## src/rtl/mem_arbiter_if.sv

```systemverilog
// Handshake bundle between the IF/MEM pipeline stages, the arbiter and the
// ram_controller request/done bus.
interface mem_arbiter_if #(
  parameter int ADDR_W = 16,
  parameter int DATA_W = 16
);
  logic              if_req;
  logic [ADDR_W-1:0] if_addr;
  logic              if_done;
  logic [DATA_W-1:0] if_rdata;
  logic              mem_rd;
  logic              mem_wr;
  logic [ADDR_W-1:0] mem_addr;
  logic [DATA_W-1:0] mem_wdata;
  logic              mem_done;
  logic [DATA_W-1:0] mem_rdata;
  logic              stall_if;
  logic              bus_err;
  logic              ram_req;
  logic              ram_we;
  logic [ADDR_W-1:0] ram_addr;
  logic [DATA_W-1:0] ram_wdata;
  logic              ram_done;
  logic [DATA_W-1:0] ram_rdata;

  // Arbiter view.
  modport slave (
    input  if_req, if_addr, mem_rd, mem_wr, mem_addr, mem_wdata, ram_done, ram_rdata,
    output if_done, if_rdata, mem_done, mem_rdata, stall_if, bus_err,
           ram_req, ram_we, ram_addr, ram_wdata
  );

  // Requester / RAM-controller view.
  modport master (
    output if_req, if_addr, mem_rd, mem_wr, mem_addr, mem_wdata, ram_done, ram_rdata,
    input  if_done, if_rdata, mem_done, mem_rdata, stall_if, bus_err,
           ram_req, ram_we, ram_addr, ram_wdata
  );
endinterface

```

## src/rtl/mem_arbiter.sv

```systemverilog
// Shares the single RAM request/done path between instruction fetch and the MEM
// stage: one grant at a time, timeout abort, per-requester read data registers.
module mem_arbiter #(
  parameter int ADDR_W     = 16,
  parameter int DATA_W     = 16,
  parameter int TIMEOUT    = 255,
  parameter int TO_W       = 8,
  parameter int STARVE_MAX = 2
) (
  input logic          clk,
  input logic          rst,
  mem_arbiter_if.slave bus
);
  localparam int SW = $clog2(STARVE_MAX + 1);

  typedef enum logic [1:0] {IDLE, BUSY_IF, BUSY_MEM, DONE} state_t;

  state_t            state, state_d;
  logic [TO_W-1:0]   to_cnt;
  logic [SW-1:0]     starve_cnt;
  logic              ram_req_q, ram_we_q, if_done_q, mem_done_q, bus_err_q;
  logic [ADDR_W-1:0] ram_addr_q;
  logic [DATA_W-1:0] ram_wdata_q, if_rdata_q, mem_rdata_q;

  logic mem_any, starved, grant_if, grant_mem, busy, timed_out, finish;

  // NOTE: every signal written here gets a default first so no latch is inferred.
  always_comb begin
    mem_any   = bus.mem_rd | bus.mem_wr;
    starved   = (starve_cnt == SW'(STARVE_MAX));
    grant_if  = 1'b0;
    grant_mem = 1'b0;
    busy      = (state == BUSY_IF) || (state == BUSY_MEM);
    timed_out = busy && !bus.ram_done && (to_cnt == TO_W'(TIMEOUT - 1));
    finish    = busy && (bus.ram_done || timed_out);
    state_d   = state;
    unique case (state)
      IDLE: begin
        // IF only overtakes a pending MEM request once it has lost STARVE_MAX times.
        grant_if  = bus.if_req && (!mem_any || starved);
        grant_mem = mem_any && !grant_if;
        if (grant_if)       state_d = BUSY_IF;
        else if (grant_mem) state_d = BUSY_MEM;
      end
      BUSY_IF, BUSY_MEM: if (finish) state_d = DONE;
      DONE:              state_d = IDLE;
      default:           state_d = IDLE;
    endcase
  end

  // NOTE: non-blocking assignments make every flop update from pre-edge values.
  always_ff @(posedge clk or negedge rst) begin
    if (!rst) state <= IDLE;
    else      state <= state_d;
  end

  always_ff @(posedge clk or negedge rst) begin
    if (!rst) begin
      to_cnt      <= '0;
      starve_cnt  <= '0;
      ram_req_q   <= 1'b0;
      ram_we_q    <= 1'b0;
      ram_addr_q  <= '0;
      ram_wdata_q <= '0;
      if_done_q   <= 1'b0;
      mem_done_q  <= 1'b0;
      bus_err_q   <= 1'b0;
      if_rdata_q  <= '0;
      mem_rdata_q <= '0;
    end else begin
      ram_req_q  <= (state_d == BUSY_IF) || (state_d == BUSY_MEM);
      if_done_q  <= finish && (state == BUSY_IF);
      mem_done_q <= finish && (state == BUSY_MEM);
      bus_err_q  <= timed_out;

      if (busy && !finish) to_cnt <= to_cnt + 1'b1;
      else                 to_cnt <= '0;

      if (grant_if) begin
        ram_addr_q <= bus.if_addr;
        ram_we_q   <= 1'b0;
        starve_cnt <= '0;
      end else if (grant_mem) begin
        // A simultaneous read+write is carried out as the write alone.
        ram_addr_q  <= bus.mem_addr;
        ram_wdata_q <= bus.mem_wdata;
        ram_we_q    <= bus.mem_wr;
        if (bus.if_req && !starved) starve_cnt <= starve_cnt + 1'b1;
      end

      if (finish && (state == BUSY_IF))
        if_rdata_q <= timed_out ? '1 : bus.ram_rdata;
      if (finish && (state == BUSY_MEM) && !ram_we_q)
        mem_rdata_q <= timed_out ? '1 : bus.ram_rdata;
    end
  end

  assign bus.ram_req   = ram_req_q;
  assign bus.ram_we    = ram_we_q;
  assign bus.ram_addr  = ram_addr_q;
  assign bus.ram_wdata = ram_wdata_q;
  assign bus.if_done   = if_done_q;
  assign bus.if_rdata  = if_rdata_q;
  assign bus.mem_done  = mem_done_q;
  assign bus.mem_rdata = mem_rdata_q;
  assign bus.bus_err   = bus_err_q;
  assign bus.stall_if  = bus.if_req & ~if_done_q;
endmodule

```

## src/flat_wrapper.sv

```systemverilog
// flat-port wrapper written by rule: the top's interface ports become plain ports
module mem_arbiter_flat 
#(
  parameter int ADDR_W     = 16,
  parameter int DATA_W     = 16,
  parameter int TIMEOUT    = 255,
  parameter int TO_W       = 8,
  parameter int STARVE_MAX = 2
)
  (clk, rst, bus_if_req, bus_if_addr, bus_mem_rd, bus_mem_wr, bus_mem_addr, bus_mem_wdata, bus_ram_done, bus_ram_rdata, bus_if_done, bus_if_rdata, bus_mem_done, bus_mem_rdata, bus_stall_if, bus_bus_err, bus_ram_req, bus_ram_we, bus_ram_addr, bus_ram_wdata);
  mem_arbiter_if #(.ADDR_W(ADDR_W), .DATA_W(DATA_W)) bus_i ();
  input logic clk;
  input logic rst;
  input wire logic [$bits(bus_i.if_req)-1:0] bus_if_req;
  input wire logic [$bits(bus_i.if_addr)-1:0] bus_if_addr;
  input wire logic [$bits(bus_i.mem_rd)-1:0] bus_mem_rd;
  input wire logic [$bits(bus_i.mem_wr)-1:0] bus_mem_wr;
  input wire logic [$bits(bus_i.mem_addr)-1:0] bus_mem_addr;
  input wire logic [$bits(bus_i.mem_wdata)-1:0] bus_mem_wdata;
  input wire logic [$bits(bus_i.ram_done)-1:0] bus_ram_done;
  input wire logic [$bits(bus_i.ram_rdata)-1:0] bus_ram_rdata;
  output wire logic [$bits(bus_i.if_done)-1:0] bus_if_done;
  output wire logic [$bits(bus_i.if_rdata)-1:0] bus_if_rdata;
  output wire logic [$bits(bus_i.mem_done)-1:0] bus_mem_done;
  output wire logic [$bits(bus_i.mem_rdata)-1:0] bus_mem_rdata;
  output wire logic [$bits(bus_i.stall_if)-1:0] bus_stall_if;
  output wire logic [$bits(bus_i.bus_err)-1:0] bus_bus_err;
  output wire logic [$bits(bus_i.ram_req)-1:0] bus_ram_req;
  output wire logic [$bits(bus_i.ram_we)-1:0] bus_ram_we;
  output wire logic [$bits(bus_i.ram_addr)-1:0] bus_ram_addr;
  output wire logic [$bits(bus_i.ram_wdata)-1:0] bus_ram_wdata;
  assign bus_i.if_req = bus_if_req;
  assign bus_i.if_addr = bus_if_addr;
  assign bus_i.mem_rd = bus_mem_rd;
  assign bus_i.mem_wr = bus_mem_wr;
  assign bus_i.mem_addr = bus_mem_addr;
  assign bus_i.mem_wdata = bus_mem_wdata;
  assign bus_i.ram_done = bus_ram_done;
  assign bus_i.ram_rdata = bus_ram_rdata;
  assign bus_if_done = bus_i.if_done;
  assign bus_if_rdata = bus_i.if_rdata;
  assign bus_mem_done = bus_i.mem_done;
  assign bus_mem_rdata = bus_i.mem_rdata;
  assign bus_stall_if = bus_i.stall_if;
  assign bus_bus_err = bus_i.bus_err;
  assign bus_ram_req = bus_i.ram_req;
  assign bus_ram_we = bus_i.ram_we;
  assign bus_ram_addr = bus_i.ram_addr;
  assign bus_ram_wdata = bus_i.ram_wdata;
  mem_arbiter #(.ADDR_W(ADDR_W), .DATA_W(DATA_W), .TIMEOUT(TIMEOUT), .TO_W(TO_W), .STARVE_MAX(STARVE_MAX)) u_core (.clk(clk), .rst(rst), .bus(bus_i));
endmodule
```

## config.mk

```make
export PLATFORM = asap7
export DESIGN_NAME = mem_arbiter_flat
export DESIGN_NICKNAME = d
export VERILOG_FILES = /design/src/rtl/mem_arbiter_if.sv /design/src/rtl/mem_arbiter.sv /design/src/flat_wrapper.sv
export SDC_FILE = /design/constraint.sdc
export NUM_CORES = 1
export LEC_CHECK = 0
export BUFFER_PORTS_ARGS = -buffer_cell BUFx2_ASAP7_75t_R
export CAP_MARGIN = 15
export CORE_ASPECT_RATIO = 0.5
export CORE_MARGIN = 0.75
export CORE_UTILIZATION = 52
export CORNER = TC
export DETAILED_ROUTE_END_ITERATION = 10
export PLACE_DENSITY = 0.84
export SLEW_MARGIN = 20
export SYNTH_ARGS = -nofsm -noshare
export SYNTH_HDL_FRONTEND = slang
export SYNTH_SLANG_ARGS = --single-unit
```

## constraint.sdc

```tcl
# times in ps, capacitances in fF
create_clock -name clk -period 360 [get_ports clk]
set_input_delay 18 -clock clk [delete_from_list [all_inputs] [get_ports clk]]
set_output_delay 18 -clock clk [all_outputs]
set_load 2 [all_outputs]
```

; After elaboration in Yosys (flattened, before gate mapping)
; Cells that the tools add are included.
[classes]
reduce_logical = 26
n_eq_ne = 7
mux = 15
add_sub_neg = 2
bitwise = 4
[ops]
columns = operator, count
row1 = 2-to-1 mux 16 bit, 3
row2 = 2-to-1 mux 2 bit, 6
row3 = logical AND 1 bit, 10
row4 = adder 8 x 1 -> 8 bit (second input constant), 1
row5 = == test 2 bit (second input constant), 4
row6 = == test 8 bit (second input constant), 1
row7 = 2-to-1 mux 8 bit, 1
row8 = logical NOT 1 bit, 6
row9 = case mux 2 bit (3 select lines), 1
row10 = == test 2 x 1 -> 1 bit (second input constant), 2
row11 = logical OR 1 bit, 4
row12 = 2-to-1 mux 1 bit, 4
row13 = AND reduction 2 bit, 2
row14 = nonzero test 2 bit, 2
row15 = adder 2 x 1 -> 2 bit (second input constant), 1
row16 = logical NOT 2 bit, 1
row17 = inverter 1 bit, 2
row18 = OR reduction 2 bit, 1
row19 = bitwise AND 1 bit, 1
row20 = bitwise OR 1 bit, 1
[totals]
regBits = 81
output_inout_bits = 70
in_bits = 70
word_cells = 66

; Longest topological paths before layout
; Gate-level depths: netlist (run 1).
[logic_depth]
ltp_word = 11
mapped_depth = 7
mapped_depth_nobuf = 5

; Worst setup path before layout (run 1)
; No wires, ideal clock.
[synth_timing]
path_kind = register to register
start = register u_core.to_cnt[4]
end = register u_core.if_rdata_q[10] (netlist: u_core.bus.if_rdata[10])
stages_incl_launch_ff = 8
path_slack_ps = 69.0
synth_period_minus_slack_ps = 291.0
arrival_ps = 267.4
cell_sequence = DFFASRHQNx1 OR3x1 OR5x1 BUFx6f AO21x1 BUFx3 BUFx6f AOI21x1
[synth_via]
elab_chain_len = 5
[synth_lines]
columns = item, line_no
row1 = start: declaration, mem_arbiter.sv:19  ; logic [TO_W-1:0] to_cnt;
row2 = start signal: assignment, mem_arbiter.sv:76  ; if (busy && !finish) to_cnt <= to_cnt + 1'b1;
row3 = == test 8 bit *, mem_arbiter.sv:34  ; timed_out = busy && !bus.ram_done && (to_cnt == TO_W'(TIMEOUT - 1));
row4 = logical AND 1 bit *, mem_arbiter.sv:34
row5 = logical OR 1 bit, mem_arbiter.sv:35  ; finish = busy && (bus.ram_done || timed_out);
row6 = logical AND 1 bit, mem_arbiter.sv:35
row7 = logical AND 1 bit, mem_arbiter.sv:91  ; if (finish && (state == BUSY_IF))
row8 = end signal: assignment, mem_arbiter.sv:92  ; if_rdata_q <= timed_out ? '1 : bus.ram_rdata;
row9 = end: declaration, mem_arbiter.sv:23  ; logic [DATA_W-1:0] ram_wdata_q, if_rdata_q, mem_rdata_q;
; Mark *: on every way between the ends. The rest lies on a longest branch, timed or not.
; A chain may end at the register's enable or synchronous reset.

; Worst setup path in the final report (run 1)
[layout_timing]
start = register u_core.to_cnt[4]
end = register u_core.to_cnt[6]
[layout_via]
elab_chain_len = 7
[layout_lines]
columns = item, line_no
row1 = branches (longest 6 deep; another with adder 8 x 1 -> 8 bit), -
row2 = 2-to-1 mux 8 bit *, mem_arbiter.sv:76
; Mark *: on every way between the ends.

==> results of run 1 <==
==> worst register-to-register path: cells and delay by family, from the launching register on <==
kind | cells | stage delay [ps]
buf+inv | 1 | 35
flops | 1 | 74
compound gates | 2 | 107
simple gates | 2 | 106
==> cell usage in the layout (no fill, tap or decap), drive strengths merged <==
master       n
AOI221       7
OR3          8
OA31         1
OAI21        3
NAND2        8
OA211        3
AOI21       33
AO221        9
AND5        16
AND2         5
NOR2        18
AOI211       1
AND3        22
OR4          1
OR2          3
BUF        261
AND4        16
INV        111
DFFASRHQN   81
AO21        17
XOR2         1
TIEHI       81
OAI22        3
OA21         1
OR5          1
AO22         1
==> where the power goes <==
part           internal, W  total, W  switching, W
combinational     0.000283  0.000602      0.000319
sequential        0.000422  0.000507     0.0000852
clock            0.0000602  0.000153     0.0000931
==> per-layer routing <==
metal / GRT usage (%) / up-vias / routed length, um
M5: 4.73 / 4 / 81
M4: 4.38 / 110 / 152
M3: 24.1 / 411 / 651
M6: 0.0455 / 4 / 0
M2: 21.8 / 2493 / 389
M7: 0.332 / - / 4
M1: - / 1831 / -
==> stage by stage <==
stage	setup slack, ps	total power (W)	utilization, %	hold slack (ps)	cell area, sq um
after global placement	47.8	0.00105	65.9	42.4	71.1
after CTS	35.4	0.00126	74.0	0.513	79.8
after floorplan	69.0	0.000893	-	-3.16	60.5
final	33.7	0.00126	74.2	2.03	80.0
after global routing	24.0	0.00131	74.2	0.0401	80.0
after detailed placement	41.3	0.00106	65.9	42.8	71.1
==> state kept, by name, summed over array words and instances (netlist names), 2 cells and up <==
name and count:
u_core.state 2, u_core.to_cnt 8, u_core.bus.ram_wdata 16, u_core.starve_cnt 2, u_core.bus.mem_rdata 16, u_core.bus.if_rdata 16
u_core.bus.ram_addr 16
==> timing repair <==
action | CTS | global route
hold buffers | 99 | 3
endpoints found under the setup margin | 0 | 0
hold endpoints to repair | 130 | 3
setup buffers | 0 | 0
==> cells by family after synthesis <==
family | after synthesis
DFF | 81
buffers and inverters | 132
xor gates and xnor gates | 1
other | 1
AOI/OAI and AO/OA | 79
and+or+nand+nor | 98
==> how the worst max path moves through the flow <==
| stage | from | end | slack, ps |
|---|---|---|---|
| 2_1_floorplan | u_core.to_cnt[4]$_DFF_PN0_ | u_core.bus.if_rdata[10]$_DFFE_PN0P_ | 69 |
| 3_3_place_gp | u_core.to_cnt[4]$_DFF_PN0_ | u_core.to_cnt[6]$_DFF_PN0_ | 48 |
| 3_5_place_dp | u_core.to_cnt[4]$_DFF_PN0_ | u_core.to_cnt[6]$_DFF_PN0_ | 41 |
| 4_1_cts | u_core.state[1]$_DFF_PN0_ | u_core.bus.ram_addr[11]$_DFFE_PN0P_ | 35 |
| 5_1_grt | u_core.to_cnt[4]$_DFF_PN0_ | u_core.to_cnt[6]$_DFF_PN0_ | 24 |
| 6_report | u_core.to_cnt[4]$_DFF_PN0_ | u_core.to_cnt[6]$_DFF_PN0_ | 34 |
==> final cells by class <==
type | count | area (sq um) | area share, %
clock buffer | 10 | 1.09 | 1.37
clock inverter | 5 | 0.379 | 0.474
inverter | 106 | 4.65 | 5.81
multi-input combinational | 178 | 19.3 | 24.1
sequential | 81 | 30.7 | 38.4
tap | 54 | 1.57 | 1.97
tie | 81 | 3.54 | 4.43
timing repair buffer | 251 | 18.7 | 23.4
==> impl_metrics.env, run 1 <==
export IMPL_status="complete, no violations"
export IMPL_dpl_cell_count=649
export IMPL_track_usage_pct=11.3
export IMPL_synth_comb_area_leader="compound AO/OA/AOI/OAI gates"
export IMPL_synth_commonest_cells="INVx1, DFFASRHQNx1, AOI21x1"
export IMPL_path_cells="OR3x1 -> OR5x1 -> BUFx6f -> OA211x2 -> OA211x2"
export IMPL_num_io_pins=140
export IMPL_path_max_fanout=35
export IMPL_synthFlopType="DFFASRHQNx1"
export IMPL_crit_path_frequent_cell="OA211x2"
export IMPL_synthDistinctLibCells=30
export IMPL_rsz0062_at_grt="no"
export IMPL_clock_skew_ps=3.97
export IMPL_arrival_ps=385
export IMPL_relSlewSlack_pct=52.9
export IMPL_fin_crit_sh_pct=90.6
export IMPL_gr_total_overflow=0
export IMPL_fp_coreArea_sq_um=108
export IMPL_slowest_stage="DFFASRHQNx1"
export IMPL_via_count=4853
export IMPL_dieArea_sq_um=145
export IMPL_io_buffer_count=139
export IMPL_netlist_area_leader_share_pct=53.9
export IMPL_dieWidth_um=16.3
export IMPL_cp_end_kind="flop"
export IMPL_reg2reg_depth=5
export IMPL_drv_cap=0
export IMPL_synthToLayoutAreaGrowth_pct=40.4
export IMPL_synth_adder_area_share_pct=0
export IMPL_antenna_cells=0
export IMPL_setup_violations=0
export IMPL_start_util_pct=52.8
export IMPL_synth_xor_area_share_pct=0.281
export IMPL_yosysTopAreaCell="DFFASRHQNx1"
export IMPL_fmax_mhz=3060
export IMPL_grt_pass1_vias=4823
export IMPL_gp_congestion=0.561
export IMPL_cp_start_kind="flop"
export IMPL_drt_iter0_markers=116
export IMPL_drtPass1Iterations=4
export IMPL_clkSinkCount=81
export IMPL_clk_pin_slew_ps=25
export IMPL_hold_path_end="u_core.bus.if_rdata[5]$_DFFE_PN0P_"
export IMPL_synth_most_common_cell="INVx1"
export IMPL_worstSetupPathType="flop to flop"
export IMPL_drive_gt1_share_pct=39.5
export IMPL_worstMarginPinSlew_ps=151
export IMPL_ys_seq_elements=81
export IMPL_cts_resized=0
export IMPL_clockRootBuffer="BUFx4"
export IMPL_yosysSeqAreaShare_pct=53.9
export IMPL_syn_cell_area_sq_um=57.0
export IMPL_yosysWarnings=1
export IMPL_p_leak_nw=53.0
export IMPL_grt_max_degree=82
export IMPL_cts_max_level=3
export IMPL_crit_family="simple AND/OR/NAND/NOR gates"
export IMPL_vias_per_cell=6.34
export IMPL_worstSetupPathDepth=5
export IMPL_powerDensity_nw_per_um2=15800
export IMPL_reg2reg_to="u_core.to_cnt[6]$_DFF_PN0_"
export IMPL_cts_inserted_buffers=9
export IMPL_r2r_start="u_core.to_cnt[4]$_DFF_PN0_"
export IMPL_synth_simple_area_share_pct=16.4
export IMPL_cts_tree="done"
export IMPL_fin_cells=766
export IMPL_grt_pass1_wl_um=2100
export IMPL_dp_hpwl_um=825
export IMPL_synth_compound_area_share_pct=17.3
export IMPL_reg2reg_slack_ps=34
export IMPL_die_h_um=8.90
export IMPL_hold_path_startpoint="bus_ram_rdata[5]"
export IMPL_drv_slew=0
export IMPL_crit_buf_inv=1
export IMPL_wirelength_um=1280
export IMPL_rows=27
export IMPL_synth_cells=392
export IMPL_async_flop_share_pct=100
export IMPL_synth_area_leaders="DFFASRHQNx1, INVx1, AOI21x1, AND3x1, AND5x1"
export IMPL_min_path_cells=4
export IMPL_cpPeakStageDelay_ps=74
export IMPL_finalHoldViolations=0
export IMPL_hp_class="input pin to flop"
export IMPL_fillers=538
export IMPL_drc=0
export IMPL_wl_per_cell_um=1.67
export IMPL_ir_drop_v=0.00458
export IMPL_tns_ps=0
export IMPL_fin_nets=778
export IMPL_drtAntennaViolNets=0
export IMPL_clk_latency_ps=64
export IMPL_avgSynthCellArea_sq_um=0.145
export IMPL_critPathRequiredTime_ps=419
export IMPL_cts_buffer_depth=2
export IMPL_finalCriticalPeriod_ps=326
Power figures use the tool's default switching activity.
==> inputs of run 2 (changes only) <==
- CORE_UTILIZATION: 52 -> 47
- PLACE_DENSITY: 0.84 -> 0.81
- clock period: 360 -> 300 ps (I/O delays scaled with it)
==> run 2 against run 1 <==
Compared with the run above:
- global-route usage decreased by 0.84 points
- power up 24%
- clock-buffer cell count up 2
- largest power group unchanged
==> impl_metrics.env, run 2 (synthesis gave the netlist of run 1 again) <==
export IMPL_die_h_um=9.29
export IMPL_cpPeakStageDelay_ps=67
export IMPL_drv_slew=0
export IMPL_wl_per_cell_um=1.70
export IMPL_slowest_stage="DFFASRHQNx1"
export IMPL_min_path_cells=4
export IMPL_dieArea_sq_um=159
export IMPL_p_leak_nw=55.4
export IMPL_p_seq_share_pct=38.8
export IMPL_reg2reg_to="u_core.bus.mem_rdata[11]$_DFFE_PN0P_"
export IMPL_swShare_pct=38.6
export IMPL_antenna_cells=0
export IMPL_ir_drop_v=0.00677
export IMPL_path_cells="OR3x1 -> OR5x1 -> BUFx3 -> AND5x1 -> AOI21x1"
export IMPL_clock_skew_ps=3.52
export IMPL_drt_m2_wl_um=427
export IMPL_grt_pass1_vias=4701
export IMPL_fmax_mhz=3520
export IMPL_fp_coreArea_sq_um=118
export IMPL_powerDensity_nw_per_um2=19100
export IMPL_fin_crit_sh_pct=94.8
export IMPL_path_max_fanout=17
export IMPL_finalPower_w=0.00156
export IMPL_worstMarginPinSlew_ps=117
export IMPL_cts_tree="done"
export IMPL_r2r_start="u_core.to_cnt[6]$_DFF_PN0_"
export IMPL_io_buffer_count=139
export IMPL_crit_buf_inv=1
export IMPL_drtAntennaViolNets=0
export IMPL_cell_internal_pwr_w=0.000959
export IMPL_clockRootBuffer="BUFx4"
export IMPL_hold_path_end="u_core.bus.if_rdata[4]$_DFFE_PN0P_"
export IMPL_wirelength_um=1340
export IMPL_drv_cap=0
export IMPL_cts_max_level=3
export IMPL_final_common_cell="BUFx2"
export IMPL_cts_inserted_buffers=9
export IMPL_status="complete, no violations"
export IMPL_reg2reg_slack_ps=16
export IMPL_finalCriticalPeriod_ps=284
export IMPL_arrival_ps=328
export IMPL_rows=28
export IMPL_drtPass1Iterations=4
export IMPL_num_io_pins=140
export IMPL_worstSetupPathType="flop to flop"
export IMPL_dp_hpwl_um=877
export IMPL_postCtsSetupRepairBufs=0
export IMPL_gr_total_overflow=0
export IMPL_route_m4_wl_um=148
export IMPL_cts_resized=0
export IMPL_p_sw_w=0.000602
export IMPL_hold_path_startpoint="bus_ram_rdata[4]"
export IMPL_dieWidth_um=17.1
export IMPL_critPathRequiredTime_ps=344
export IMPL_setup_violations=0
export IMPL_cp_end_kind="flop"
export IMPL_drt_iter0_markers=146
export IMPL_synthToLayoutAreaGrowth_pct=43.4
export IMPL_routed_top_layer="M5"
export IMPL_tns_ps=0
export IMPL_clk_latency_ps=63
export IMPL_combPwrFrac_pct=47.8
export IMPL_reg2reg_depth=5
export IMPL_cts_buffer_depth=2
export IMPL_pwr_share_clk_pct=13.4
export IMPL_layout_common_cells="BUFx2, INVx1, DFFASRHQNx1, TIEHIx1, AOI21x1"
export IMPL_gp_congestion=0.579
export IMPL_track_usage_pct=10.4
export IMPL_grt_pass1_wl_um=2150
export IMPL_clk_pin_slew_ps=25
export IMPL_drc=0
export IMPL_vias_per_cell=6.30
export IMPL_routed_wl_m3_um=688
export IMPL_via_count=4948
export IMPL_clkSinkCount=81
export IMPL_relSlewSlack_pct=63.6
export IMPL_rsz0062_at_grt="no"
export IMPL_grt_max_degree=60
export IMPL_start_util_pct=48.5
export IMPL_drive_gt1_share_pct=41.0
export IMPL_hp_class="input pin to flop"
export IMPL_crit_family="simple AND/OR/NAND/NOR gates"
export IMPL_cts_hold_buf=107
export IMPL_cp_start_kind="flop"
export IMPL_finalHoldViolations=0
export IMPL_fin_nets=796
-- run 2: changes by cell type in the layout (fill, tap and decap cells not counted), sizes merged --
cell	before	now
INV	111	109
BUF	261	281
-- run 2: worst reg2reg max path: stages (launching register included) --
cell,delay [ps]
DFFASRHQNx1,67
OR3x1,43
OR5x1,67
BUFx3,41
AND5x1,35
AOI21x1,13
-- run 2: worst max-delay path by stage --
| stage | depth (start not counted) | start | end | slack, ps |
|---|---|---|---|---|
| 2_1_floorplan | 7 | u_core.to_cnt[4]$_DFF_PN0_ | u_core.bus.if_rdata[10]$_DFFE_PN0P_ | 9 |
| 3_3_place_gp | 5 | u_core.to_cnt[6]$_DFF_PN0_ | u_core.bus.mem_rdata[10]$_DFFE_PN0P_ | 20 |
| 3_5_place_dp | 5 | u_core.to_cnt[6]$_DFF_PN0_ | u_core.bus.mem_rdata[15]$_DFFE_PN0P_ | 18 |
| 4_1_cts | 4 | u_core.to_cnt[6]$_DFF_PN0_ | u_core.to_cnt[6]$_DFF_PN0_ | 17 |
| 5_1_grt | 5 | u_core.to_cnt[6]$_DFF_PN0_ | u_core.bus.mem_rdata[10]$_DFFE_PN0P_ | 7 |
| 6_report | 5 | u_core.to_cnt[6]$_DFF_PN0_ | u_core.bus.mem_rdata[11]$_DFFE_PN0P_ | 16 |
-- run 2: stage by stage --
step / setup slack [ps] / hold slack [ps] / area [sq um] / utilization (%) / cells
4_1_cts: 16.7 / 0.0571 / 81.5 / 69.3 / 783
3_3_place_gp: 19.5 / 34.2 / 71.9 / 61.2 / 661
2_1_floorplan: 9.02 / -6.16 / 60.5 / - / 472
6_report: 15.7 / 0.907 / 81.7 / 69.5 / 786
5_1_grt: 6.53 / 0.168 / 81.7 / 69.5 / 786
3_5_place_dp: 17.8 / 34.5 / 71.9 / 61.2 / 661
-- run 2: layout make-up --
cell class                 instances  area [sq um]
clock buffer                      12          1.53
tie                               81          3.54
timing repair buffer             269          20.1
sequential                        81          30.7
clock inverter                     3         0.248
inverter                         106          4.65
tap                               56          1.63
fill                             579          35.9
multi-input combinational        178          19.3
-- run 2: per-layer routing --
metal	vias up	GRT usage, %
M4	101	3.33
M5	0	3.92
M7	-	0
M1	1867	-
M2	2591	22.6
M3	389	21.4
M6	0	0
-- run 2: power by group through the flow --
stage                     Sequential, W  Combinational, W  Clock, W
after floorplan                0.000599          0.000473         0
after global placement         0.000612          0.000664         0
after detailed placement       0.000613          0.000673         0
after CTS                      0.000604          0.000738  0.000212
after global routing           0.000614          0.000784  0.000221
final                          0.000605          0.000747  0.000209
